[src/rtl/temperature_pkg.sv]
// Shared types and widths for the temperature scan controller and its serial divider.
package temperature_pkg;

  localparam int SUM_W      = 16;
  localparam int CNT_W      = 8;
  localparam int TEMP_W     = 8;
  localparam int DIV_CYCLES = 16;

  typedef enum logic [1:0] {
    IDLE = 2'd0,
    SCAN = 2'd1,
    DIV  = 2'd2,
    DONE = 2'd3
  } state_e;

endpackage

[src/rtl/temperature_scan_ctrl_if.sv]
// Sensor mux / control bus of temperature_scan_ctrl; master is the controller, slave the environment.
interface temperature_scan_ctrl_if;
  import temperature_pkg::*;

  // start_i is a request level sampled only while IDLE (never queued); done_o is a one-cycle
  // completion pulse, results stay valid from that cycle until the next done_o or reset.
  logic              start_i;
  logic [TEMP_W-1:0] sensor_sel_o;
  logic [TEMP_W-1:0] sensor_data_i;
  logic              sensor_en_i;
  logic              busy_o;
  logic              done_o;
  logic [TEMP_W-1:0] led_output_o;
  logic              alert_o;
  logic [CNT_W-1:0]  nr_active_o;
  state_e            dbg_state_o;

  modport master (
    input  start_i, sensor_data_i, sensor_en_i,
    output sensor_sel_o, busy_o, done_o, led_output_o, alert_o, nr_active_o, dbg_state_o
  );

  modport slave (
    output start_i, sensor_data_i, sensor_en_i,
    input  sensor_sel_o, busy_o, done_o, led_output_o, alert_o, nr_active_o, dbg_state_o
  );

endinterface

[src/rtl/temperature_seq_div.sv]
// 16/16 restoring divider: one quotient bit per cycle, busy from start until the done cycle.
module temperature_seq_div
  import temperature_pkg::*;
(
  input  logic             clk_i,
  input  logic             rst_i,
  input  logic             start_i,
  input  logic [SUM_W-1:0] dividend_i,
  input  logic [SUM_W-1:0] divisor_i,
  output logic             busy_o,
  output logic             done_o,
  output logic [SUM_W-1:0] quotient_o,
  output logic [SUM_W-1:0] remainder_o
);

  logic             r_busy;
  logic [3:0]       r_step;
  logic [SUM_W-1:0] r_rem;
  logic [SUM_W-1:0] r_quot;
  logic [SUM_W-1:0] r_div;
  logic [SUM_W:0]   w_shift;
  logic [SUM_W:0]   w_diff;

  // Partial remainder is always below the divisor, so the shifted value fits in SUM_W+1 bits
  // and bit SUM_W of the difference is the borrow.
  assign w_shift = {r_rem, r_quot[SUM_W-1]};
  assign w_diff  = w_shift - {1'b0, r_div};

  assign busy_o      = r_busy;
  assign done_o      = r_busy && (r_step == 4'(DIV_CYCLES - 1));
  assign quotient_o  = r_quot;
  assign remainder_o = r_rem;

  always_ff @(posedge clk_i) begin
    if (rst_i) begin
      r_busy <= 1'b0;
      r_step <= '0;
      r_rem  <= '0;
      r_quot <= '0;
      r_div  <= '0;
    end else if (start_i) begin
      r_busy <= 1'b1;
      r_step <= '0;
      r_rem  <= '0;
      r_quot <= dividend_i;
      r_div  <= divisor_i;
    end else if (r_busy) begin
      if (w_diff[SUM_W]) begin
        r_rem  <= w_shift[SUM_W-1:0];
        r_quot <= {r_quot[SUM_W-2:0], 1'b0};
      end else begin
        r_rem  <= w_diff[SUM_W-1:0];
        r_quot <= {r_quot[SUM_W-2:0], 1'b1};
      end
      r_step <= r_step + 4'd1;
      if (done_o) r_busy <= 1'b0;
    end
  end

endmodule

[src/rtl/temperature_scan_ctrl.sv]
// Sequential temperature scan: one sensor per cycle, serial average, registered average/alert.
// Optional automatic rescan every PERIOD idle cycles when TEMP_SCAN_PERIODIC_EN is defined.
module temperature_scan_ctrl
  import temperature_pkg::*;
#(
  parameter int WIDTH    = 200,
  parameter int TEMP_MIN = 19,
  parameter int TEMP_MAX = 26,
  parameter int PERIOD   = 1000
) (
  input  logic                    clk_i,
  input  logic                    rst_i,
  temperature_scan_ctrl_if.master bus
);

  localparam logic [1:0] ST_IDLE = 2'd0;
  localparam logic [1:0] ST_SCAN = 2'd1;
  localparam logic [1:0] ST_DIV  = 2'd2;
  localparam logic [1:0] ST_DONE = 2'd3;

  localparam logic [CNT_W-1:0]  LAST_IDX = CNT_W'(WIDTH - 1);
  localparam logic [TEMP_W-1:0] T_MIN    = TEMP_W'(TEMP_MIN);
  localparam logic [TEMP_W-1:0] T_MAX    = TEMP_W'(TEMP_MAX);

  logic [1:0]        r_state;
  logic [CNT_W-1:0]  r_idx;
  logic [SUM_W-1:0]  r_sum;
  logic [CNT_W-1:0]  r_cnt;
  logic [TEMP_W-1:0] r_led;
  logic              r_alert;
  logic [CNT_W-1:0]  r_nr;
  logic              r_done;

  logic              w_go;
  logic              w_last;
  logic [SUM_W-1:0]  w_sum_next;
  logic [CNT_W-1:0]  w_cnt_next;
  logic              w_div_start;
  logic              w_div_busy;
  logic              w_div_done;
  logic [SUM_W-1:0]  w_quot;
  logic [SUM_W-1:0]  w_rem;
  logic [TEMP_W-1:0] w_avg;
  logic              w_unused_div;

  assign w_last      = (r_idx == LAST_IDX);
  assign w_sum_next  = r_sum + (bus.sensor_en_i ? {{(SUM_W-TEMP_W){1'b0}}, bus.sensor_data_i} : '0);
  assign w_cnt_next  = r_cnt + {{(CNT_W-1){1'b0}}, bus.sensor_en_i};
  // The divider is fed the accumulators including the last sensor, so DIV needs no extra cycle.
  assign w_div_start = (r_state == ST_SCAN) && w_last && (w_cnt_next != '0);
  assign w_avg       = w_quot[TEMP_W-1:0];
  assign w_unused_div = ^{w_rem, w_quot[SUM_W-1:TEMP_W], w_div_busy};

`ifdef TEMP_SCAN_PERIODIC_EN
  localparam int PW = (PERIOD > 1) ? $clog2(PERIOD) : 1;
  localparam logic [PW-1:0] PERIOD_LAST = PW'(PERIOD - 1);

  logic [PW-1:0] r_idle_cnt;
  logic          w_period_hit;

  assign w_period_hit = (r_state == ST_IDLE) && (r_idle_cnt == PERIOD_LAST);
  assign w_go         = bus.start_i || w_period_hit;

  always_ff @(posedge clk_i) begin
    if (rst_i || (r_state != ST_IDLE) || w_go) r_idle_cnt <= '0;
    else                                       r_idle_cnt <= r_idle_cnt + PW'(1);
  end
`else
  logic w_unused_period;
  assign w_unused_period = |PERIOD;
  assign w_go            = bus.start_i;
`endif

  temperature_seq_div u_div (
    .clk_i       (clk_i),
    .rst_i       (rst_i),
    .start_i     (w_div_start),
    .dividend_i  (w_sum_next),
    .divisor_i   ({{(SUM_W-CNT_W){1'b0}}, w_cnt_next}),
    .busy_o      (w_div_busy),
    .done_o      (w_div_done),
    .quotient_o  (w_quot),
    .remainder_o (w_rem)
  );

  always_ff @(posedge clk_i) begin
    if (rst_i) begin
      r_state <= ST_IDLE;
      r_idx   <= '0;
      r_sum   <= '0;
      r_cnt   <= '0;
      r_led   <= '0;
      r_alert <= 1'b0;
      r_nr    <= '0;
      r_done  <= 1'b0;
    end else begin
      r_done <= 1'b0;
      case (r_state)
        ST_IDLE: begin
          if (w_go) begin
            r_state <= ST_SCAN;
            r_idx   <= '0;
            r_sum   <= '0;
            r_cnt   <= '0;
          end
        end
        ST_SCAN: begin
          r_sum <= w_sum_next;
          r_cnt <= w_cnt_next;
          r_idx <= r_idx + CNT_W'(1);
          if (w_last) begin
            r_idx   <= '0;
            r_state <= (w_cnt_next != '0) ? ST_DIV : ST_DONE;
          end
        end
        ST_DIV: begin
          if (w_div_done) r_state <= ST_DONE;
        end
        default: begin
          r_done  <= 1'b1;
          r_nr    <= r_cnt;
          // With no active sensor the divider never ran; report zero and raise the alert.
          if (r_cnt == '0) begin
            r_led   <= '0;
            r_alert <= 1'b1;
          end else begin
            r_led   <= w_avg;
            r_alert <= (w_avg < T_MIN) || (w_avg > T_MAX);
          end
          r_state <= ST_IDLE;
        end
      endcase
    end
  end

  assign bus.sensor_sel_o = (r_state == ST_SCAN) ? r_idx : '0;
  assign bus.busy_o       = (r_state != ST_IDLE);
  assign bus.done_o       = r_done;
  assign bus.led_output_o = r_led;
  assign bus.alert_o      = r_alert;
  assign bus.nr_active_o  = r_nr;
  assign bus.dbg_state_o  = state_e'(r_state);

endmodule

[src/flat_wrapper.sv]
// flat-port wrapper written by rule: the top's interface ports become plain ports
module temperature_scan_ctrl_flat import temperature_pkg::*;
#(
  parameter int WIDTH    = 200,
  parameter int TEMP_MIN = 19,
  parameter int TEMP_MAX = 26,
  parameter int PERIOD   = 1000
)
  (clk_i, rst_i, bus_start_i, bus_sensor_data_i, bus_sensor_en_i, bus_sensor_sel_o, bus_busy_o, bus_done_o, bus_led_output_o, bus_alert_o, bus_nr_active_o, bus_dbg_state_o);
  temperature_scan_ctrl_if bus_i ();
  input  logic clk_i;
  input  logic rst_i;
  input wire logic [$bits(bus_i.start_i)-1:0] bus_start_i;
  input wire logic [$bits(bus_i.sensor_data_i)-1:0] bus_sensor_data_i;
  input wire logic [$bits(bus_i.sensor_en_i)-1:0] bus_sensor_en_i;
  output wire logic [$bits(bus_i.sensor_sel_o)-1:0] bus_sensor_sel_o;
  output wire logic [$bits(bus_i.busy_o)-1:0] bus_busy_o;
  output wire logic [$bits(bus_i.done_o)-1:0] bus_done_o;
  output wire logic [$bits(bus_i.led_output_o)-1:0] bus_led_output_o;
  output wire logic [$bits(bus_i.alert_o)-1:0] bus_alert_o;
  output wire logic [$bits(bus_i.nr_active_o)-1:0] bus_nr_active_o;
  output wire logic [$bits(bus_i.dbg_state_o)-1:0] bus_dbg_state_o;
  assign bus_i.start_i = bus_start_i;
  assign bus_i.sensor_data_i = bus_sensor_data_i;
  assign bus_i.sensor_en_i = bus_sensor_en_i;
  assign bus_sensor_sel_o = bus_i.sensor_sel_o;
  assign bus_busy_o = bus_i.busy_o;
  assign bus_done_o = bus_i.done_o;
  assign bus_led_output_o = bus_i.led_output_o;
  assign bus_alert_o = bus_i.alert_o;
  assign bus_nr_active_o = bus_i.nr_active_o;
  assign bus_dbg_state_o = bus_i.dbg_state_o;
  temperature_scan_ctrl #(.WIDTH(WIDTH), .TEMP_MIN(TEMP_MIN), .TEMP_MAX(TEMP_MAX), .PERIOD(PERIOD)) u_core (.clk_i(clk_i), .rst_i(rst_i), .bus(bus_i));
endmodule
[config.mk]
export PLATFORM = ihp-sg13g2
export DESIGN_NAME = temperature_scan_ctrl_flat
export DESIGN_NICKNAME = d
export VERILOG_FILES = /design/src/rtl/temperature_pkg.sv /design/src/rtl/temperature_scan_ctrl_if.sv /design/src/rtl/temperature_seq_div.sv /design/src/rtl/temperature_scan_ctrl.sv /design/src/flat_wrapper.sv
export SDC_FILE = /design/constraint.sdc
export NUM_CORES = 1
export LEC_CHECK = 0
export ABC_AREA = 1
export BUFFER_PORTS_ARGS = -buffer_cell sg13g2_buf_4
export CORE_ASPECT_RATIO = 1.5
export CORE_MARGIN = 20
export CORE_UTILIZATION = 45
export CTS_BUF_LIST = sg13g2_buf_16
export DETAILED_ROUTE_END_ITERATION = 8
export GPL_TIMING_DRIVEN = 0
export PLACE_DENSITY = 0.69
export SYNTH_ARGS = -nofsm -noshare
export SYNTH_HDL_FRONTEND = slang
export SYNTH_SLANG_ARGS = --single-unit
export TNS_END_PERCENT = 30
[constraint.sdc]
create_clock -name clk_i -period 3.21 [get_ports clk_i]
set_input_delay 0.963 -clock clk_i [delete_from_list [all_inputs] [get_ports clk_i]]
set_output_delay 0.963 -clock clk_i [all_outputs]
set_load 0.03 [all_outputs]
[ihp-sg13g2_excerpts/config.mk]
# Excerpt of ihp-sg13g2/config.mk
# A value set with ?= is a default, which the design's own settings replace.
export DONT_USE_CELLS += \
sg13g2_lgcp_1 \
sg13g2_sighold \
sg13g2_slgcp_1 \
sg13g2_dfrbp_2
export MIN_ROUTING_LAYER    ?= Metal2
export MAX_ROUTING_LAYER    ?= Metal5
[ihp-sg13g2_excerpts/tech.lef]
# Excerpt of ihp-sg13g2/lef/sg13g2_tech.lef
LAYER Metal2
  TYPE ROUTING ;
  DIRECTION VERTICAL ;
  PITCH 0.48 ;
  WIDTH 0.20 ;
END Metal2
LAYER Metal3
  TYPE ROUTING ;
  DIRECTION HORIZONTAL ;
  PITCH 0.42 ;
  WIDTH 0.20 ;
END Metal3
LAYER Metal4
  TYPE ROUTING ;
  DIRECTION VERTICAL ;
  PITCH 0.48 ;
  WIDTH 0.20 ;
END Metal4
LAYER Metal5
  TYPE ROUTING ;
  DIRECTION HORIZONTAL ;
  PITCH 0.42 ;
  WIDTH 0.20 ;
END Metal5
# Excerpt of ihp-sg13g2/lef/sg13g2_stdcell.lef
SITE CoreSite
  CLASS CORE ;
  SIZE 0.48 BY 3.78 ;
END CoreSite
[ihp-sg13g2_excerpts/setRC.tcl]
# Excerpt of ihp-sg13g2/setRC.tcl
# kohm/um and pF/um, for estimates until the routed wires are extracted.
set_layer_rc -layer Metal2 -resistance 2.53519E-03 -capacitance 1.69121E-04
set_layer_rc -layer Metal3 -resistance 1.54329E-03 -capacitance 1.82832E-04
set_layer_rc -layer Metal4 -resistance 6.31424E-04 -capacitance 1.66454E-04
set_layer_rc -layer Metal5 -resistance 6.84051E-04 -capacitance 8.57431E-05
set_wire_rc -signal -resistance 2.07259E-03 -capacitance 1.73072E-04
set_wire_rc -clock -resistance 2.48603E-03 -capacitance 1.44812E-04
[ihp-sg13g2_excerpts/cells.lib]
/* Parts of the Liberty data used for synthesis and timing (excerpt, values as in the source). It
   holds, for a selection of cell families, the type with the most total area after synthesis of the
   first run. Some cells of the worst setup path after layout of the first run are included. Delay
   tables are given for some arcs of that path. Where several tables fit an arc's edges, the slowest
   sets its delay; tables that set no delay on this path are left out. Other cells, attributes and
   tables are omitted. */
/* ihp-sg13g2/lib/sg13g2_stdcell_typ_1p20V_25C.lib */
library (sg13g2_stdcell_typ_1p20V_25C) {
  delay_model : table_lookup;
  capacitive_load_unit (1,pf);
  leakage_power_unit : "1pW";
  time_unit : "1ns";
  voltage_unit : "1V";
  nom_temperature : 25;
  nom_voltage : 1.2;
  operating_conditions (sg13g2_stdcell_typ_1p20V_25C) {
    process : 1;
    temperature : 25;
    voltage : 1.2;
  }
  lu_table_template (TIMING_DELAY_7x7ds1) {
    variable_1 : input_net_transition;
    variable_2 : total_output_net_capacitance;
  }
  cell (sg13g2_a21oi_1) {
    area : 9.072;
    cell_leakage_power : 114.477;
    pin (Y) {
      direction : "output";
      function : "!((A1*A2)+B1)";
      max_capacitance : 0.3;
    }
    pin (A1) {
      direction : "input";
      capacitance : 0.00301392;
    }
    pin (A2) {
      direction : "input";
      capacitance : 0.00304949;
    }
    pin (B1) {
      direction : "input";
      capacitance : 0.00287829;
    }
  }
  cell (sg13g2_a22oi_1) {
    area : 10.8486;
    pin (Y) {
      direction : "output";
      function : "!((A1*A2)+(B1*B2))";
      max_capacitance : 0.3;
      timing () {
        related_pin : "A1";
        timing_sense : negative_unate;
        timing_type : combinational;
        when : "(A2 * B1)";
        cell_fall (TIMING_DELAY_7x7ds1) {
          index_1 ("0.0186, 0.0966, 0.174, 0.3294, 0.6408, 1.263, 2.5074");
          index_2 ("0.001, 0.0234, 0.039, 0.0648, 0.108, 0.18, 0.3");
          values ( \
            "0.0444888, 0.13967, 0.203851, 0.309468, 0.486088, 0.779738, 1.26916", \
            "0.0760862, 0.181709, 0.246306, 0.351995, 0.528418, 0.822452, 1.31172", \
            "0.0964667, 0.219119, 0.286968, 0.394017, 0.570446, 0.864198, 1.35382", \
            "0.125164, 0.278817, 0.357611, 0.473245, 0.653671, 0.947439, 1.43627", \
            "0.165257, 0.368365, 0.467166, 0.605635, 0.80794, 1.11461, 1.60538", \
            "0.218782, 0.495993, 0.626001, 0.805434, 1.05386, 1.40935, 1.93562", \
            "0.289321, 0.667657, 0.847273, 1.08691, 1.41549, 1.86299, 2.49097" \
          );
        }
      }
    }
    pin (A1) {
      direction : "input";
      capacitance : 0.00310361;
    }
    pin (A2) {
      direction : "input";
      capacitance : 0.00309569;
    }
    pin (B1) {
      direction : "input";
      capacitance : 0.00303787;
    }
    pin (B2) {
      direction : "input";
      capacitance : 0.00301539;
    }
  }
  cell (sg13g2_buf_8) {
    area : 23.5872;
    pin (X) {
      direction : "output";
      function : "A";
      max_capacitance : 2.4;
      timing () {
        related_pin : "A";
        timing_sense : positive_unate;
        timing_type : combinational;
        cell_rise (TIMING_DELAY_7x7ds1) {
          index_1 ("0.0186, 0.0966, 0.174, 0.3294, 0.6408, 1.263, 2.5074");
          index_2 ("0.001, 0.1872, 0.312, 0.5184, 0.864, 1.44, 2.4");
          values ( \
            "0.0558704, 0.128711, 0.172578, 0.244419, 0.365035, 0.565099, 0.898737", \
            "0.0936785, 0.167695, 0.211413, 0.283443, 0.403843, 0.604508, 0.938082", \
            "0.118276, 0.194256, 0.23788, 0.309986, 0.430223, 0.630608, 0.964049", \
            "0.153844, 0.234287, 0.277558, 0.348997, 0.468887, 0.668695, 1.00243", \
            "0.202884, 0.292883, 0.335451, 0.406911, 0.526009, 0.725633, 1.05896", \
            "0.269509, 0.377137, 0.419155, 0.489546, 0.608051, 0.806617, 1.13888", \
            "0.359444, 0.487487, 0.536873, 0.606497, 0.725066, 0.923544, 1.25452" \
          );
        }
      }
    }
    pin (A) {
      direction : "input";
      capacitance : 0.00856578;
    }
  }
  cell (sg13g2_dfrbpq_1) {
    area : 48.9888;
    cell_leakage_power : 510.516;
    pin (Q) {
      direction : "output";
      function : "IQ";
      max_capacitance : 0.3;
    }
    pin (CLK) {
      direction : "input";
      capacitance : 0.00276968;
    }
    pin (D) {
      direction : "input";
      capacitance : 0.00141962;
    }
    pin (RESET_B) {
      direction : "input";
      capacitance : 0.00508666;
    }
    ff (IQ,IQN) {
      clear : "RESET_B'";
      clocked_on : "CLK";
      next_state : "D";
    }
  }
  cell (sg13g2_nand2_1) {
    area : 7.2576;
    cell_leakage_power : 81.2456;
    pin (Y) {
      direction : "output";
      function : "!(A*B)";
      max_capacitance : 0.3;
    }
    pin (A) {
      direction : "input";
      capacitance : 0.00288593;
    }
    pin (B) {
      direction : "input";
      capacitance : 0.00297812;
    }
  }
  cell (sg13g2_nand3b_1) {
    area : 12.7008;
    pin (Y) {
      direction : "output";
      function : "!(!A_N*B*C)";
      max_capacitance : 0.3;
      timing () {
        related_pin : "A_N";
        timing_sense : positive_unate;
        timing_type : combinational;
        cell_fall (TIMING_DELAY_7x7ds1) {
          index_1 ("0.0186, 0.0966, 0.174, 0.3294, 0.6408, 1.263, 2.5074");
          index_2 ("0.001, 0.0234, 0.039, 0.0648, 0.108, 0.18, 0.3");
          values ( \
            "0.0761481, 0.214057, 0.307378, 0.461502, 0.71923, 1.14883, 1.86472", \
            "0.107709, 0.245637, 0.339225, 0.493611, 0.751407, 1.18122, 1.89755", \
            "0.127132, 0.265134, 0.35891, 0.513288, 0.772956, 1.2013, 1.91731", \
            "0.155041, 0.292877, 0.386609, 0.541097, 0.799201, 1.22905, 1.94541", \
            "0.192686, 0.330485, 0.424028, 0.578499, 0.836764, 1.26663, 1.98261", \
            "0.239366, 0.381156, 0.473999, 0.627672, 0.88559, 1.31557, 2.03175", \
            "0.293573, 0.447047, 0.540555, 0.693723, 0.950757, 1.38022, 2.09688" \
          );
        }
      }
    }
    pin (A_N) {
      direction : "input";
      capacitance : 0.00222256;
    }
    pin (B) {
      direction : "input";
      capacitance : 0.00297309;
    }
    pin (C) {
      direction : "input";
      capacitance : 0.00298984;
    }
  }
}
[Use of the excerpt's cells after synthesis of the first run]
Cells by type
  dfrbpq_1: count 97, total area 4751.9 um^2
  a21oi_1: count 96, total area 870.9 um^2
  nand2_1: count 99, total area 718.5 um^2
  a22oi_1: count 22, total area 238.7 um^2
  buf_8: count 2, total area 47.2 um^2
  nand3b_1: count 3, total area 38.1 um^2
  other types (24): count 319, total area 2848.6 um^2
  total: count 638, total area 9513.9 um^2

[Slew, load and delay along the final worst setup path of the first run]
Extracted parasitics: loads include the wires, and delays are computed at the effective capacitance, not at the whole load.
Launch
  path type: input to register
  input arrival: 0.9630 ns
Arc by arc
  buf_8: pins A->X, edge in and out rise->rise, wire delay to the input 0.0001 ns, slew at the input 0.0002 ns, load 0.0431 pF, cell delay 0.0631 ns
  nand2_1: pins B->Y, edge in and out rise->fall, wire delay to the input 0.0008 ns, slew at the input 0.0328 ns, load 0.0163 pF, cell delay 0.1044 ns
  nor3_2: pins C->Y, edge in and out fall->rise, wire delay to the input 0.0002 ns, slew at the input 0.1188 ns, load 0.0119 pF, cell delay 0.1254 ns
  nand2_1: pins A->Y, edge in and out rise->fall, wire delay to the input 0.0002 ns, slew at the input 0.1186 ns, load 0.0182 pF, cell delay 0.1477 ns
  nor3_2: pins C->Y, edge in and out fall->rise, wire delay to the input 0.0002 ns, slew at the input 0.1277 ns, load 0.0126 pF, cell delay 0.1308 ns
  nand2_1: pins A->Y, edge in and out rise->fall, wire delay to the input 0.0002 ns, slew at the input 0.1235 ns, load 0.0056 pF, cell delay 0.0821 ns
  xnor2_1: pins B->Y, edge in and out fall->fall, wire delay to the input 0.0000 ns, slew at the input 0.0597 ns, load 0.0159 pF, cell delay 0.1505 ns
  nand3b_1: pins A_N->Y, edge in and out fall->fall, wire delay to the input 0.0000 ns, slew at the input 0.1140 ns, load 0.0125 pF, cell delay 0.1826 ns
  nand2_2: pins A->Y, edge in and out fall->rise, wire delay to the input 0.0001 ns, slew at the input 0.1335 ns, load 0.0331 pF, cell delay 0.1142 ns
  inv_1: pins A->Y, edge in and out rise->fall, wire delay to the input 0.0008 ns, slew at the input 0.0975 ns, load 0.0087 pF, cell delay 0.0667 ns
  buf_4: pins A->X, edge in and out fall->fall, wire delay to the input 0.0001 ns, slew at the input 0.0463 ns, load 0.0162 pF, cell delay 0.0863 ns
  buf_1: pins A->X, edge in and out fall->fall, wire delay to the input 0.0001 ns, slew at the input 0.0276 ns, load 0.0638 pF, cell delay 0.2011 ns
  nor2_2: pins A->Y, edge in and out fall->rise, wire delay to the input 0.0004 ns, slew at the input 0.2010 ns, load 0.0179 pF, cell delay 0.1448 ns
  buf_4: pins A->X, edge in and out rise->rise, wire delay to the input 0.0003 ns, slew at the input 0.1079 ns, load 0.0116 pF, cell delay 0.1257 ns
  buf_1: pins A->X, edge in and out rise->rise, wire delay to the input 0.0001 ns, slew at the input 0.0326 ns, load 0.0473 pF, cell delay 0.1875 ns
  a22oi_1: pins A1->Y, edge in and out rise->fall, wire delay to the input 0.0002 ns, slew at the input 0.1972 ns, load 0.0043 pF, cell delay 0.1195 ns
  a21oi_1: pins A1->Y, edge in and out fall->rise, wire delay to the input 0.0000 ns, slew at the input 0.0813 ns, load 0.0065 pF, cell delay 0.1014 ns
End of the path
  arrival: 3.1008 ns
  required time: 3.2888 ns
  path slack: 0.1880 ns

==> results of run 1 <==
## cell usage in the layout, fill, tap and decap left out, types with 2 or more instances in the layout
master / count
buf_2: 5
nor3_1: 14
a21oi_1: 96
dfrbpq_1: 97
nand3_1: 13
nand4_1: 7
buf_16: 17
and3_1: 2
nand2_1: 99
nor3_2: 3
a22oi_1: 22
nor2_2: 2
tiehi: 97
nand2_2: 9
nor4_1: 5
o21ai_1: 47
nand2b_1: 9
xor2_1: 13
buf_8: 2
xnor2_1: 21
inv_1: 74
buf_4: 44
a221oi_1: 3
nand3b_1: 3
and2_1: 2
nor2_1: 60
buf_1: 54
nor2b_1: 17
## power by group through the flow
| stage | combinational [mW] | clock [mW] | sequential [mW] |
|---|---|---|---|
| after global routing | 0.243 | 1.22 | 1.69 |
| final | 0.219 | 1.16 | 1.69 |
| after CTS | 0.220 | 1.17 | 1.69 |
| after detailed placement | 0.219 | 0 | 1.70 |
| after global placement | 0.197 | 0 | 1.70 |
| after floorplan | 0.111 | 0 | 1.72 |
## kinds of logic (layout without fill, tap and decap cells)
family	after synthesis	in the layout	synth area share (%)
AO/OA/AOI/OAI	170	170	16.9
XOR/XNOR	34	34	5.19
buffers and inverters	90	196	6.56
flip-flops	97	97	49.9
other	1	97	0.0763
AND/OR/NAND/NOR	246	246	21.3
## worst reg2reg max path: cells and delay by family, from the launching register on
family,cells,stage delay (ns)
DFF,1,0.24
buffers and inverters,5,0.68
xor gates and xnor gates,1,0.15
AOI/OAI and AO/OA,2,0.22
and+or+nand+nor,8,1.07
## stage by stage
stage	cells	setup slack, ns	power [mW]
final	840	0.188	3.07
after global routing	840	0.0262	3.15
after CTS	835	0.138	3.09
after detailed placement	803	-0.0801	1.92
after global placement	773	0.334	1.90
after floorplan	734	0.689	1.83
## path summary, 6_finish.rpt
kind,to,slack [ns]
worst min-delay path,u_core.bus.nr_active_o[7],0.30
worst max register to register,u_core.u_div.quotient_o[7],0.72
worst max-delay path,u_core.u_div.quotient_o[7],0.19
worst min register to register,u_core.bus.nr_active_o[7],0.30
## per-layer routing
layer,track usage [%],wire (um)
Metal2,22.9,11600
Metal3,9.98,7000
Metal4,0.722,1140
Metal5,0,8
## state kept, by name, indices dropped and copies added (netlist names), 2 cells and up
name,cells
u_core.r_sum,16
u_core.u_div.quotient_o,16
u_core.r_idx,8
u_core.bus.dbg_state_o,2
u_core.r_cnt,8
u_core.bus.nr_active_o,8
u_core.u_div.r_div,8
u_core.u_div.remainder_o,16
u_core.u_div.r_step,4
u_core.bus.led_output_o,8
## timing repair
item / 4_1_cts / 5_1_grt
setup buffers: 0 / 5
hold buffers: 0 / 0
endpoints found under the setup margin: 0 / 8
## area by class of cell
cell class / instances / area [um2] / area share (%)
flip-flops and latches: 97 / 4750 / 40.0
multi-input cells: 450 / 4130 / 34.8
repair buffers: 74 / 820 / 6.90
clock buffers: 17 / 771 / 6.49
tie cells: 97 / 704 / 5.92
inverters: 59 / 321 / 2.70
plain buffers: 31 / 303 / 2.55
clock inverters: 15 / 81.6 / 0.687
==> impl_summary.log, run 1 <==
INFO  metric synth.top_cells.by_area = dfrbpq_1 (50%), a21oi_1 (9.2%), nand2_1 (7.6%)
INFO  metric critical-path-max-stage-delay = 0.20 ns
INFO  metric status = finished with violations
INFO  metric hold_start = u_core.bus.nr_active_o[7]
INFO  metric syn_area_per_cell = 14.9 um2
INFO  metric worst-endpoint-required = 3.29 ns
INFO  metric worst_setup_path_start_kind = primary input
INFO  metric setup_violating_endpoint_count_in_the_final_report = 0
INFO  metric dp_hpwl = ~16000 um
INFO  metric synth_top_area_share = between 40% and 50%
INFO  metric cts.sink_count = 97
INFO  metric power_density = 258 nW/um2
INFO  metric maximum_number_of_pins_on_one_net_before_global_route_repair = 17
INFO  metric grt_pass1_wl = 31400 um
INFO  metric achievable-frequency = approximately 0.33 GHz
INFO  metric post-synth-top-area-cell = dfrbpq_1
INFO  metric violations_in_the_final_reports = max-fanout violations
INFO  metric remaining_drc_errors = 0
INFO  metric cts_tree = done
INFO  metric insertion_delay = 0.22 ns
INFO  metric die_height = between 200 and 250 um
INFO  metric clkTransAtPathRegs = 0.03 ns
INFO  metric most_repeated_library_cell_on_the_critical_path = nand2_1
INFO  metric final_net_count = 839
INFO  metric mappedNetlistArea = 9510 um2
INFO  metric synth_ff_type = dfrbpq_1
INFO  metric fin_hold_ws = just under 0.3 ns
INFO  metric ys_seq_area_share = 49.9%
INFO  metric yosysWarnings = 1
INFO  metric crit-reg2reg-launch = u_core.r_cnt[0]
INFO  metric crit_path_start = bus_sensor_en_i
INFO  metric synth.ff_latch_count = 97
INFO  metric drv_fanout = 1
INFO  metric synth.lib_cells_used.distinct = 30
INFO  metric setup.worst_path.end_class = flip-flop
INFO  metric grt_usage = 7.97%
INFO  metric netSwitchingPower = roughly 0.54 mW
INFO  metric syn2layout_area_growth = 24.9%
INFO  metric class_of_the_tightest_hold_or_removal_check = flip-flop to flip-flop
INFO  metric core-area = 20600 um2
INFO  metric critPathTopFamily = simple AND/OR/NAND/NOR gates
INFO  metric die_footprint = approximately 35000 um2
INFO  metric critical_path.slowest_cell = buf_1
INFO  metric yosysMostFrequentCell = nand2_1
INFO  metric max_slew_margin = 87.9%
INFO  metric leakage = between 500 and 600 nW
INFO  metric timing_hold_violations_final = 0
INFO  metric number_of_antenna_violations_at_the_first_check_in_global_routing = 0
INFO  metric gp_routability_congestion = 0.507
INFO  metric fp.dieW = around 160 um
INFO  metric global_route.overflow_total = 0
INFO  metric num_io_pins = 41
INFO  metric fin_worst_skew = 0.00990 ns
INFO  metric timing.critical_path.fanout_max = 8
INFO  metric clock_power_share = about 38%
INFO  metric cap_viol_max_count = 0
INFO  metric tapcell_count = 0
INFO  metric critPathKind = primary input to flip-flop
INFO  metric finalMaxSlewViolations = 0
INFO  metric worst_r2r_path_cells = 16
INFO  metric timing.critical_path.cells = buf_8 -> nand2_1 -> nor3_2 -> nand2_1 -> nor3_2 -> nand2_1 -> xnor2_1 -> nand3b_1 -> nand2_2 -> inv_1 -> buf_4 -> buf_1 -> nor2_2 -> buf_4 -> buf_1 -> a22oi_1 -> a21oi_1
INFO  metric syn_inst = 638
INFO  metric timing.critical_path.depth = 17
INFO  metric timing.critical_path.buf_inv = 6
INFO  metric fin_setup_tns = 0 ns
INFO  metric clk_path_buf_depth = 2
INFO  metric detail-route-antenna-nets = 0
INFO  metric final_core_utilization = around 58%
INFO  metric drt_iter0_markers = 260
INFO  metric avgRoutedWirePerCell = 23.5 um
INFO  metric timing.hold.worst_path_depth = 2
INFO  metric port_buffers = 39
INFO  metric max_slew.worst_pin.slew = ~0.30 ns
INFO  metric unrepaired_setup_endpoints_after_global_routing = false
INFO  metric ir_drop = roughly 0.0088 V
INFO  metric yosys-top-cells-count = nand2_1 (99), dfrbpq_1 (97), a21oi_1 (96), nor2_1 (60), inv_1 (59)
INFO  metric clock-root-buffer = buf_16
INFO  metric wl = 19700 um
INFO  metric power.share.combinational = 7.2%
INFO  metric number_of_levels_in_the_clock_h_tree = 4
INFO  metric placement.cell_area = 11000 um2
INFO  metric drtPass1Iterations = 5
INFO  metric post_layout_min_period = 3.02 ns
INFO  metric antennaDiodeCount = 0
INFO  metric layout-drive-gt1-share = between 10% and 20%
INFO  metric route.detailed.vias_per_inst = 5.75
INFO  metric rows = 46
INFO  metric postCtsResizedCells = 0
INFO  metric via_count_of_the_first_global_routing_pass = 4776
INFO  metric timing.critical_path.arrival = 3.10 ns
INFO  metric final_cell_area = 11900 um2
INFO  metric start_util = 46.2%
INFO  metric power.internal = 2.53 mW
INFO  metric sw_frac_of_total = 17.6%
INFO  metric final_min_period_over_clock_period = between 90% and 100%
INFO  metric fill_cells = around 1200
INFO  metric vias = 4826
INFO  metric cts_made_buffers = 17
INFO  metric sequentialPowerShare = 55.1%
No activity file was read; power rests on OpenSTA's default activity.
==> inputs of run 2 (changes only) <==
--- a/config.mk
+++ b/config.mk
@@ -13,8 +13,9 @@
 export CTS_BUF_LIST = sg13g2_buf_16
 export DETAILED_ROUTE_END_ITERATION = 8
 export GPL_TIMING_DRIVEN = 0
-export PLACE_DENSITY = 0.69
+export PLACE_DENSITY = 0.68
 export SYNTH_ARGS = -nofsm -noshare
 export SYNTH_HDL_FRONTEND = slang
+export SYNTH_HIERARCHICAL = 1
 export SYNTH_SLANG_ARGS = --single-unit
 export TNS_END_PERCENT = 30
==> impl_summary.log, run 2 <==
INFO  metric metal2Wirelength = 13000 um (+12%)
INFO  metric detail-route-antenna-nets = 0 (unchanged)
INFO  metric gp_routability_congestion = 0.498 (-1.8%)
INFO  metric maximum_number_of_pins_on_one_net_before_global_route_repair = 17 (unchanged)
INFO  metric vias = 5398 (+12%)
INFO  metric cts_hold_buf = 0 (unchanged)
INFO  metric achievable-frequency = 0.333 GHz (+0.58%)
INFO  metric drtPass1Iterations = 4 (-1)
INFO  metric num_io_pins = 41 (unchanged)
INFO  metric cts.sink_count = 105 (+8.2%)
INFO  metric wl_metal3 = 7760 um (+11%)
INFO  metric drv_fanout = 1 (unchanged)
INFO  metric clk_path_buf_depth = 2 (unchanged)
INFO  metric ir_drop = 0.00620 V (-30%)
INFO  metric critical_path.slowest_cell = nand2_1
INFO  metric power_density = 237 nW/um2 (-8.2%)
INFO  metric die_height = 230 um (+5.4%)
INFO  metric syn_area_per_cell = 14.2 um2 (-5.0%)
INFO  metric final_common_cell = nand2_1
INFO  metric timing.critical_path.buf_inv = 10 (+4)
INFO  metric critical-path-max-stage-delay = 0.14 ns (-0.06 ns)
INFO  metric ys_seq_area_share = 47.5% (-2.4 points)
INFO  metric fp.dieW = 167 um (+5.0%)
INFO  metric layout.cells.most_common_list = nand2_1 (148), dfrbpq_1 (105), tiehi (105), a21oi_1 (101), inv_1 (85)
INFO  metric die_footprint = 38300 um2 (+11%)
INFO  metric dr_wl_metal4 = 873 um (-23%)
INFO  metric timing.critical_path.arrival = 3.09 ns (about the same)
INFO  metric leakage = 683 nW (+15%)
INFO  metric global_route.overflow_total = 0 (unchanged)
INFO  metric fill_cells = 1345 (+15%)
INFO  metric post-synth-top-area-cell = dfrbpq_1
INFO  metric status = finished with violations
INFO  metric yosysWarnings = 5 (+4)
INFO  metric yosys-top-cells-count = nand2_1 (149), dfrbpq_1 (105), a21oi_1 (101), inv_1 (78), nand3_1 (56)
INFO  metric worst-endpoint-required = 3.29 ns (about the same)
INFO  metric cts_tree = done
INFO  metric synth.lib_cells_used.distinct = 30 (unchanged)
INFO  metric avgRoutedWirePerCell = 22.2 um (-5.7%)
INFO  metric max_slew_margin = 83.8% (-4.2 points)
INFO  metric rows = 49 (+6.5%)
INFO  metric post_layout_min_period = 3.00 ns (-0.0174 ns)
INFO  metric power = 3.15 mW (+2.9%)
INFO  metric critPathTopFamily = buffers and inverters
INFO  metric fin_worst_skew = 0.00623 ns (-0.00367 ns)
INFO  metric core-area = 23400 um2 (+13%)
INFO  metric unrepaired_setup_endpoints_after_global_routing = false
INFO  metric setup.worst_path.end_class = flip-flop
INFO  metric critPathKind = primary input to flip-flop
INFO  metric syn_inst = 764 (+20%)
INFO  metric final_net_count = 982 (+17%)
INFO  metric yosysMostFrequentCell = nand2_1
INFO  metric route.detailed.vias_per_inst = 5.54 (-3.6%)
INFO  metric final_cell_area = 13300 um2 (+12%)
INFO  metric final_min_period_over_clock_period = 93.6% (-0.54 points)
INFO  metric syn2layout_area_growth = 23.1%
INFO  metric synth.ff_latch_count = 105 (+8.2%)
INFO  metric violations_in_the_final_reports = max-fanout violations
INFO  metric insertion_delay = 0.22 ns (about the same)
INFO  metric start_util = 46.3% (+0.12 points)
INFO  metric remaining_drc_errors = 0 (unchanged)
INFO  metric clock-root-buffer = buf_16
INFO  metric drt_iter0_markers = 266 (+2.3%)
INFO  metric timing.critical_path.fanout_max = 8 (unchanged)
INFO  metric antennaDiodeCount = 0 (unchanged)
INFO  metric worst_setup_path_start_kind = primary input
INFO  metric layout-drive-gt1-share = 11.3% (+1.3 points)
INFO  metric number_of_antenna_violations_at_the_first_check_in_global_routing = 0 (unchanged)
INFO  metric grt_usage = 7.91% (-0.061 points)
INFO  metric timing_hold_violations_final = 0 (unchanged)
INFO  metric cap_viol_max_count = 0 (unchanged)
INFO  metric max_slew.worst_pin.slew = 0.407 ns (+0.104 ns)
INFO  metric synth_top_area_share = 47.5% (-2.4 points)
INFO  metric setup_violating_endpoint_count_in_the_final_report = 0 (unchanged)
INFO  metric most_repeated_library_cell_on_the_critical_path = buf_2
INFO  metric grt_pass1_wl = 34500 um (+9.8%)
INFO  metric via_count_of_the_first_global_routing_pass = 5334 (+12%)
INFO  metric tapcell_count = 0 (unchanged)
INFO  metric mappedNetlistArea = 10800 um2 (+14%)
INFO  metric synth_ff_type = dfrbpq_1
INFO  metric synth.top_cells.by_area = dfrbpq_1 (48%), nand2_1 (10%), a21oi_1 (8.5%)
INFO  metric clkTransAtPathRegs = 0.03 ns (about the same)
INFO  metric cts_made_buffers = 17 (unchanged)
INFO  metric port_buffers = 39 (unchanged)
INFO  metric wl = 21600 um (+9.4%)
INFO  metric class_of_the_tightest_hold_or_removal_check = flip-flop to flip-flop
INFO  metric dp_hpwl = 17600 um (+12%)
INFO  metric placement.cell_area = 12400 um2 (+13%)
INFO  metric timing.critical_path.cells = buf_4 -> buf_8 -> buf_2 -> nand2_1 -> nor3_2 -> nand2_2 -> nor3_2 -> nand2_1 -> xnor2_1 -> inv_1 -> nor4_2 -> buf_2 -> nor3_1 -> buf_1 -> nor2_1 -> inv_1 -> buf_2 -> buf_1 -> buf_2 -> a21oi_1
INFO  metric finalMaxSlewViolations = 0 (unchanged)
INFO  metric number_of_levels_in_the_clock_h_tree = 4 (unchanged)
run 2: cell count changes after synthesis, sizes merged, moves of 8 or more:
| cell | previous run | this run |
|---|---|---|
| inv | 59 | 79 |
| a21oi | 97 | 105 |
| nand2 | 108 | 173 |
| nand3 | 13 | 56 |
| o21ai | 47 | 32 |
| dfrbpq | 97 | 105 |
run 2: layout make-up:
type | count | area [um2] | share of cell area (%)
Sequential cell | 105 | 5140 | 38.6
Multi-Input combinational cell | 548 | 4990 | 37.5
Timing Repair Buffer | 77 | 858 | 6.44
Tie cell | 113 | 820 | 6.16
Clock buffer | 17 | 771 | 5.79
Inverter | 79 | 432 | 3.24
Buffer | 29 | 267 | 2.00
Clock inverter | 7 | 38.1 | 0.286
run 2: final timing paths:
check	from	to	slack [ns]	depth (start not counted)
worst max-delay path	bus_sensor_en_i	u_core/u_div/remainder_o[7]	0.21	20
worst min-delay path	u_core/r_idx[7]	u_core/r_idx[7]	0.27	1
worst max register to register	u_core/u_div/remainder_o[1]	u_core/u_div/remainder_o[14]	0.63	24
worst min register to register	u_core/r_idx[7]	u_core/r_idx[7]	0.27	1
run 2: cell families after synthesis:
group	share of synthesized area, %
xor+xnor	4.56
compound gates	14.0
buf+inv	6.46
other cells	0.201
flops	47.5
simple gates	27.2
run 2: where the power goes:
part / switching (mW) / internal (mW) / total, mW
logic: 0.135 / 0.0583 / 0.193
clock network: 0.382 / 0.771 / 1.15
registers: 0.0103 / 1.80 / 1.81
total: 0.527 / 2.63 / 3.15
run 2: through the flow:
stage	cells	TNS (ns)	worst slack, ns	hold slack, ns	utilization (%)
finish	975	0	0.205	0.266	57.0
global route	975	0	0.00927	0.279	57.0
CTS	974	0	0.0298	0.269	56.8
detailed placement	947	-19.45	-0.761	0.262	53.2
global placement	913	-6.89	-0.359	0.258	52.1
floorplan	874	0	0.520	0.246	-
run 2: timing repair:
item	in CTS	in global routing
setup buffers	3	1
gates resized for setup	9	5
endpoints found under the setup margin	35	40
pin swaps	3	1
run 2: per-layer routing:
layer	vias up	GRT usage [%]	share of wire (%)
Metal5	-	0	0
Metal4	0	0.0844	4.0
Metal3	122	10.2	36
Metal2	2370	23.1	60
Metal1	2906	-	-
==> inputs of run 3 (changes only) <==
==> constraint.sdc (replaced) <==
create_clock -name clk_i -period 2.82 [get_ports clk_i]
set_input_delay 0.846 -clock clk_i [delete_from_list [all_inputs] [get_ports clk_i]]
set_output_delay 0.846 -clock clk_i [all_outputs]
set_load 0.03 [all_outputs]
==> impl_summary.log, run 3 (synthesis gave the netlist of run 2 again) <==
INFO  metric status = finished with violations
INFO  metric violations_in_the_final_reports = max-fanout violations
INFO  metric fp.dieW = 167 um (unchanged)
INFO  metric critical_path.slowest_cell = nor4_2
INFO  metric remaining_drc_errors = 0 (unchanged)
INFO  metric detail-route-antenna-nets = 0 (unchanged)
INFO  metric start_util = 46.3% (unchanged)
INFO  metric most_repeated_library_cell_on_the_critical_path = buf_4
INFO  metric timing.critical_path.arrival = 2.76 ns (-0.33 ns)
INFO  metric die_height = 230 um (unchanged)
INFO  metric achievable-frequency = 0.374 GHz
INFO  metric die_footprint = 38300 um2 (unchanged)
INFO  metric final_cell_area = 13400 um2 (+0.61%)
INFO  metric tapcell_count = 0 (unchanged)
INFO  metric worst_setup_path_start_kind = primary input
INFO  metric rows = 49 (unchanged)
INFO  metric power_density = 268 nW/um2 (+13%)
INFO  metric final_min_period_over_clock_period = 94.8%
INFO  metric final_common_cell = nand2_1
INFO  metric leakage = 680 nW (-0.55%)
INFO  metric maximum_number_of_pins_on_one_net_before_global_route_repair = 17 (unchanged)
INFO  metric critPathTopFamily = buffers and inverters
INFO  metric avgRoutedWirePerCell = 22.2 um (about the same)
INFO  metric grt_usage = 7.92% (+0.016 points)
INFO  metric fin_worst_skew = 0.00561 ns (-0.000613 ns)
INFO  metric timing.critical_path.cells = buf_4 -> buf_8 -> buf_4 -> nand2_2 -> nor3_2 -> nand2_2 -> buf_1 -> xnor2_1 -> nand2b_1 -> nor4_2 -> buf_2 -> nor3_1 -> buf_2 -> buf_4 -> nor2_2 -> buf_1 -> buf_4 -> nand2_1 -> a21oi_1
INFO  metric syn2layout_area_growth = 23.9%
INFO  metric power.internal = 2.99 mW (+14%)
INFO  metric reg2reg_to = u_core/u_div/remainder_o[14]
INFO  metric worst-endpoint-required = 2.90 ns (-0.39 ns)
INFO  metric cp-endpoint = u_core/u_div/quotient_o[15]
INFO  metric clk_path_buf_depth = 2 (unchanged)
INFO  metric fill_cells = 1342 (-0.22%)
INFO  metric power = 3.59 mW (+14%)
INFO  metric class_of_the_tightest_hold_or_removal_check = flip-flop to flip-flop
INFO  metric via_count_of_the_first_global_routing_pass = 5328 (-0.11%)
INFO  metric dp_hpwl = 17600 um (unchanged)
INFO  metric clkTransAtPathRegs = 0.03 ns (about the same)
INFO  metric post_layout_min_period = 2.67 ns
INFO  metric cts_hold_buf = 0 (unchanged)
INFO  metric number_of_antenna_violations_at_the_first_check_in_global_routing = 0 (unchanged)
INFO  metric netSwitchingPower = 0.602 mW (+14%)
INFO  metric cts.sink_count = 105 (unchanged)
INFO  metric global_route.overflow_total = 0 (unchanged)
INFO  metric layout-drive-gt1-share = 12.0% (+0.67 points)
INFO  metric layout.cells.most_common_list = nand2_1 (147), dfrbpq_1 (105), tiehi (105), a21oi_1 (101), inv_1 (84)
INFO  metric core-area = 23400 um2 (unchanged)
INFO  metric route.detailed.vias_per_inst = 5.49 (-0.83%)
INFO  metric gp_routability_congestion = 0.498 (unchanged)
INFO  metric final_net_count = 986 (+0.41%)
INFO  metric power.share.combinational = 6.2% (about the same)
INFO  metric clock_power_share = 36.5% (about the same)
INFO  metric timing.critical_path.fanout_max = 8 (unchanged)
INFO  metric timing.critical_path.depth = 19 (-5.0%)
INFO  metric ir_drop = 0.00706 V (+14%)
INFO  metric ff2ff_setup_slack = 0.36 ns (-0.27 ns)
INFO  metric antennaDiodeCount = 0 (unchanged)
INFO  metric sw_frac_of_total = 16.7% (+0.026 points)
INFO  metric timing_hold_violations_final = 0 (unchanged)
INFO  metric num_io_pins = 41 (unchanged)
INFO  metric grt_pass1_wl = 34500 um (+0.19%)
INFO  metric critPathKind = primary input to flip-flop
INFO  metric crit_path_start = bus_sensor_en_i
INFO  metric cts_tree = done
INFO  metric drtPass1Iterations = 4 (unchanged)
INFO  metric fin_hold_ws = 0.266 ns (+0.0000280 ns)
INFO  metric crit-reg2reg-launch = u_core/u_div/remainder_o[1]
INFO  metric cap_viol_max_count = 0 (unchanged)
INFO  metric placement.cell_area = 12400 um2 (unchanged)
INFO  metric port_buffers = 39 (unchanged)
INFO  metric setup_violating_endpoint_count_in_the_final_report = 0 (unchanged)
INFO  metric setup.worst_path.end_class = flip-flop
INFO  metric wl = 21700 um (+0.44%)
INFO  metric finalMaxSlewViolations = 0 (unchanged)
INFO  metric cts_made_buffers = 17 (unchanged)
INFO  metric hold_start = u_core/r_idx[7]
INFO  metric vias = 5375 (-0.43%)
INFO  metric timing.critical_path.buf_inv = 9 (-1)
INFO  metric critical-path-max-stage-delay = 0.13 ns (about the same)
INFO  metric drt_iter0_markers = 254 (-4.5%)
INFO  metric max_slew.worst_pin.slew = 0.421 ns (+0.0144 ns)
INFO  metric insertion_delay = 0.22 ns (about the same)
INFO  metric max_slew_margin = 83.2% (-0.57 points)
INFO  metric clock-root-buffer = buf_16
INFO  metric worst_r2r_path_cells = 24 (unchanged)
INFO  metric fin_setup_tns = 0 ns (unchanged)
INFO  metric number_of_levels_in_the_clock_h_tree = 4 (unchanged)
INFO  metric drv_fanout = 1 (unchanged)
INFO  metric sequentialPowerShare = 57.3% (about the same)
## run 3: changes by cell type in the layout (fill, tap and decap cells not counted)
cell	change
nand2_2	+1
nor4_1	-1
inv_1	-1
buf_2	-2
nor4_2	+1
nor2_1	-1
inv_2	+1
nor2_2	+1
buf_4	+5
nand2_1	-1
buf_1	+1
## run 3: repair_timing
| action | in CTS | in global routing |
|---|---|---|
| endpoints found under the hold margin | 0 | 0 |
| setup buffers | 3 | 5 |
| pin swaps | 3 | 1 |
| setup endpoints to repair | 51 | 40 |
| gates resized for setup | 16 | 9 |
## run 3: worst min path at each step
| stage | endpoint | slack (ns) | cells past startpoint |
|---|---|---|---|
| after floorplan | u_core/r_idx[7] | 0.25 | 1 |
| after global placement | u_core/r_idx[7] | 0.26 | 1 |
| after detailed placement | u_core/r_idx[7] | 0.26 | 1 |
| after CTS | u_core/r_idx[7] | 0.27 | 1 |
| after global routing | u_core/r_idx[7] | 0.28 | 1 |
| final | u_core/r_idx[7] | 0.27 | 1 |
## run 3: layout make-up
class                   instances  area (um2)  area share [%]
clock inverters                 7        38.1           0.284
flip-flops and latches        105        5140            38.4
tie cells                     113         820            6.12
plain buffers                  29         269            2.00
multi-input cells             548        5010            37.4
repair buffers                 81         918            6.85
inverters                      79         434            3.24
clock buffers                  17         771            5.75
## run 3: routing by layer
layer / wire length (um) / track usage [%]
Metal2: 13100 / 23.2
Metal3: 7830 / 10.2
Metal4: 764 / 0.0844
Metal5: 0 / 0
## run 3: per-stage QoR
stage	setup WS [ns]	utilization, %	instances
after global routing	-0.00978	57.3	979
after detailed placement	-1.03	53.2	947
after global placement	-0.632	52.1	913
after floorplan	0.247	-	874
after CTS	0.0109	57.0	974
final	0.146	57.3	979
## run 3: power by group through the flow
stage,combinational [mW],clock [mW],sequential (mW)
final,0.223,1.31,2.06
after CTS,0.217,1.33,2.06
after global placement,0.195,0,2.07
after global routing,0.248,1.38,2.06
after floorplan,0.117,0,2.08
after detailed placement,0.214,0,2.07
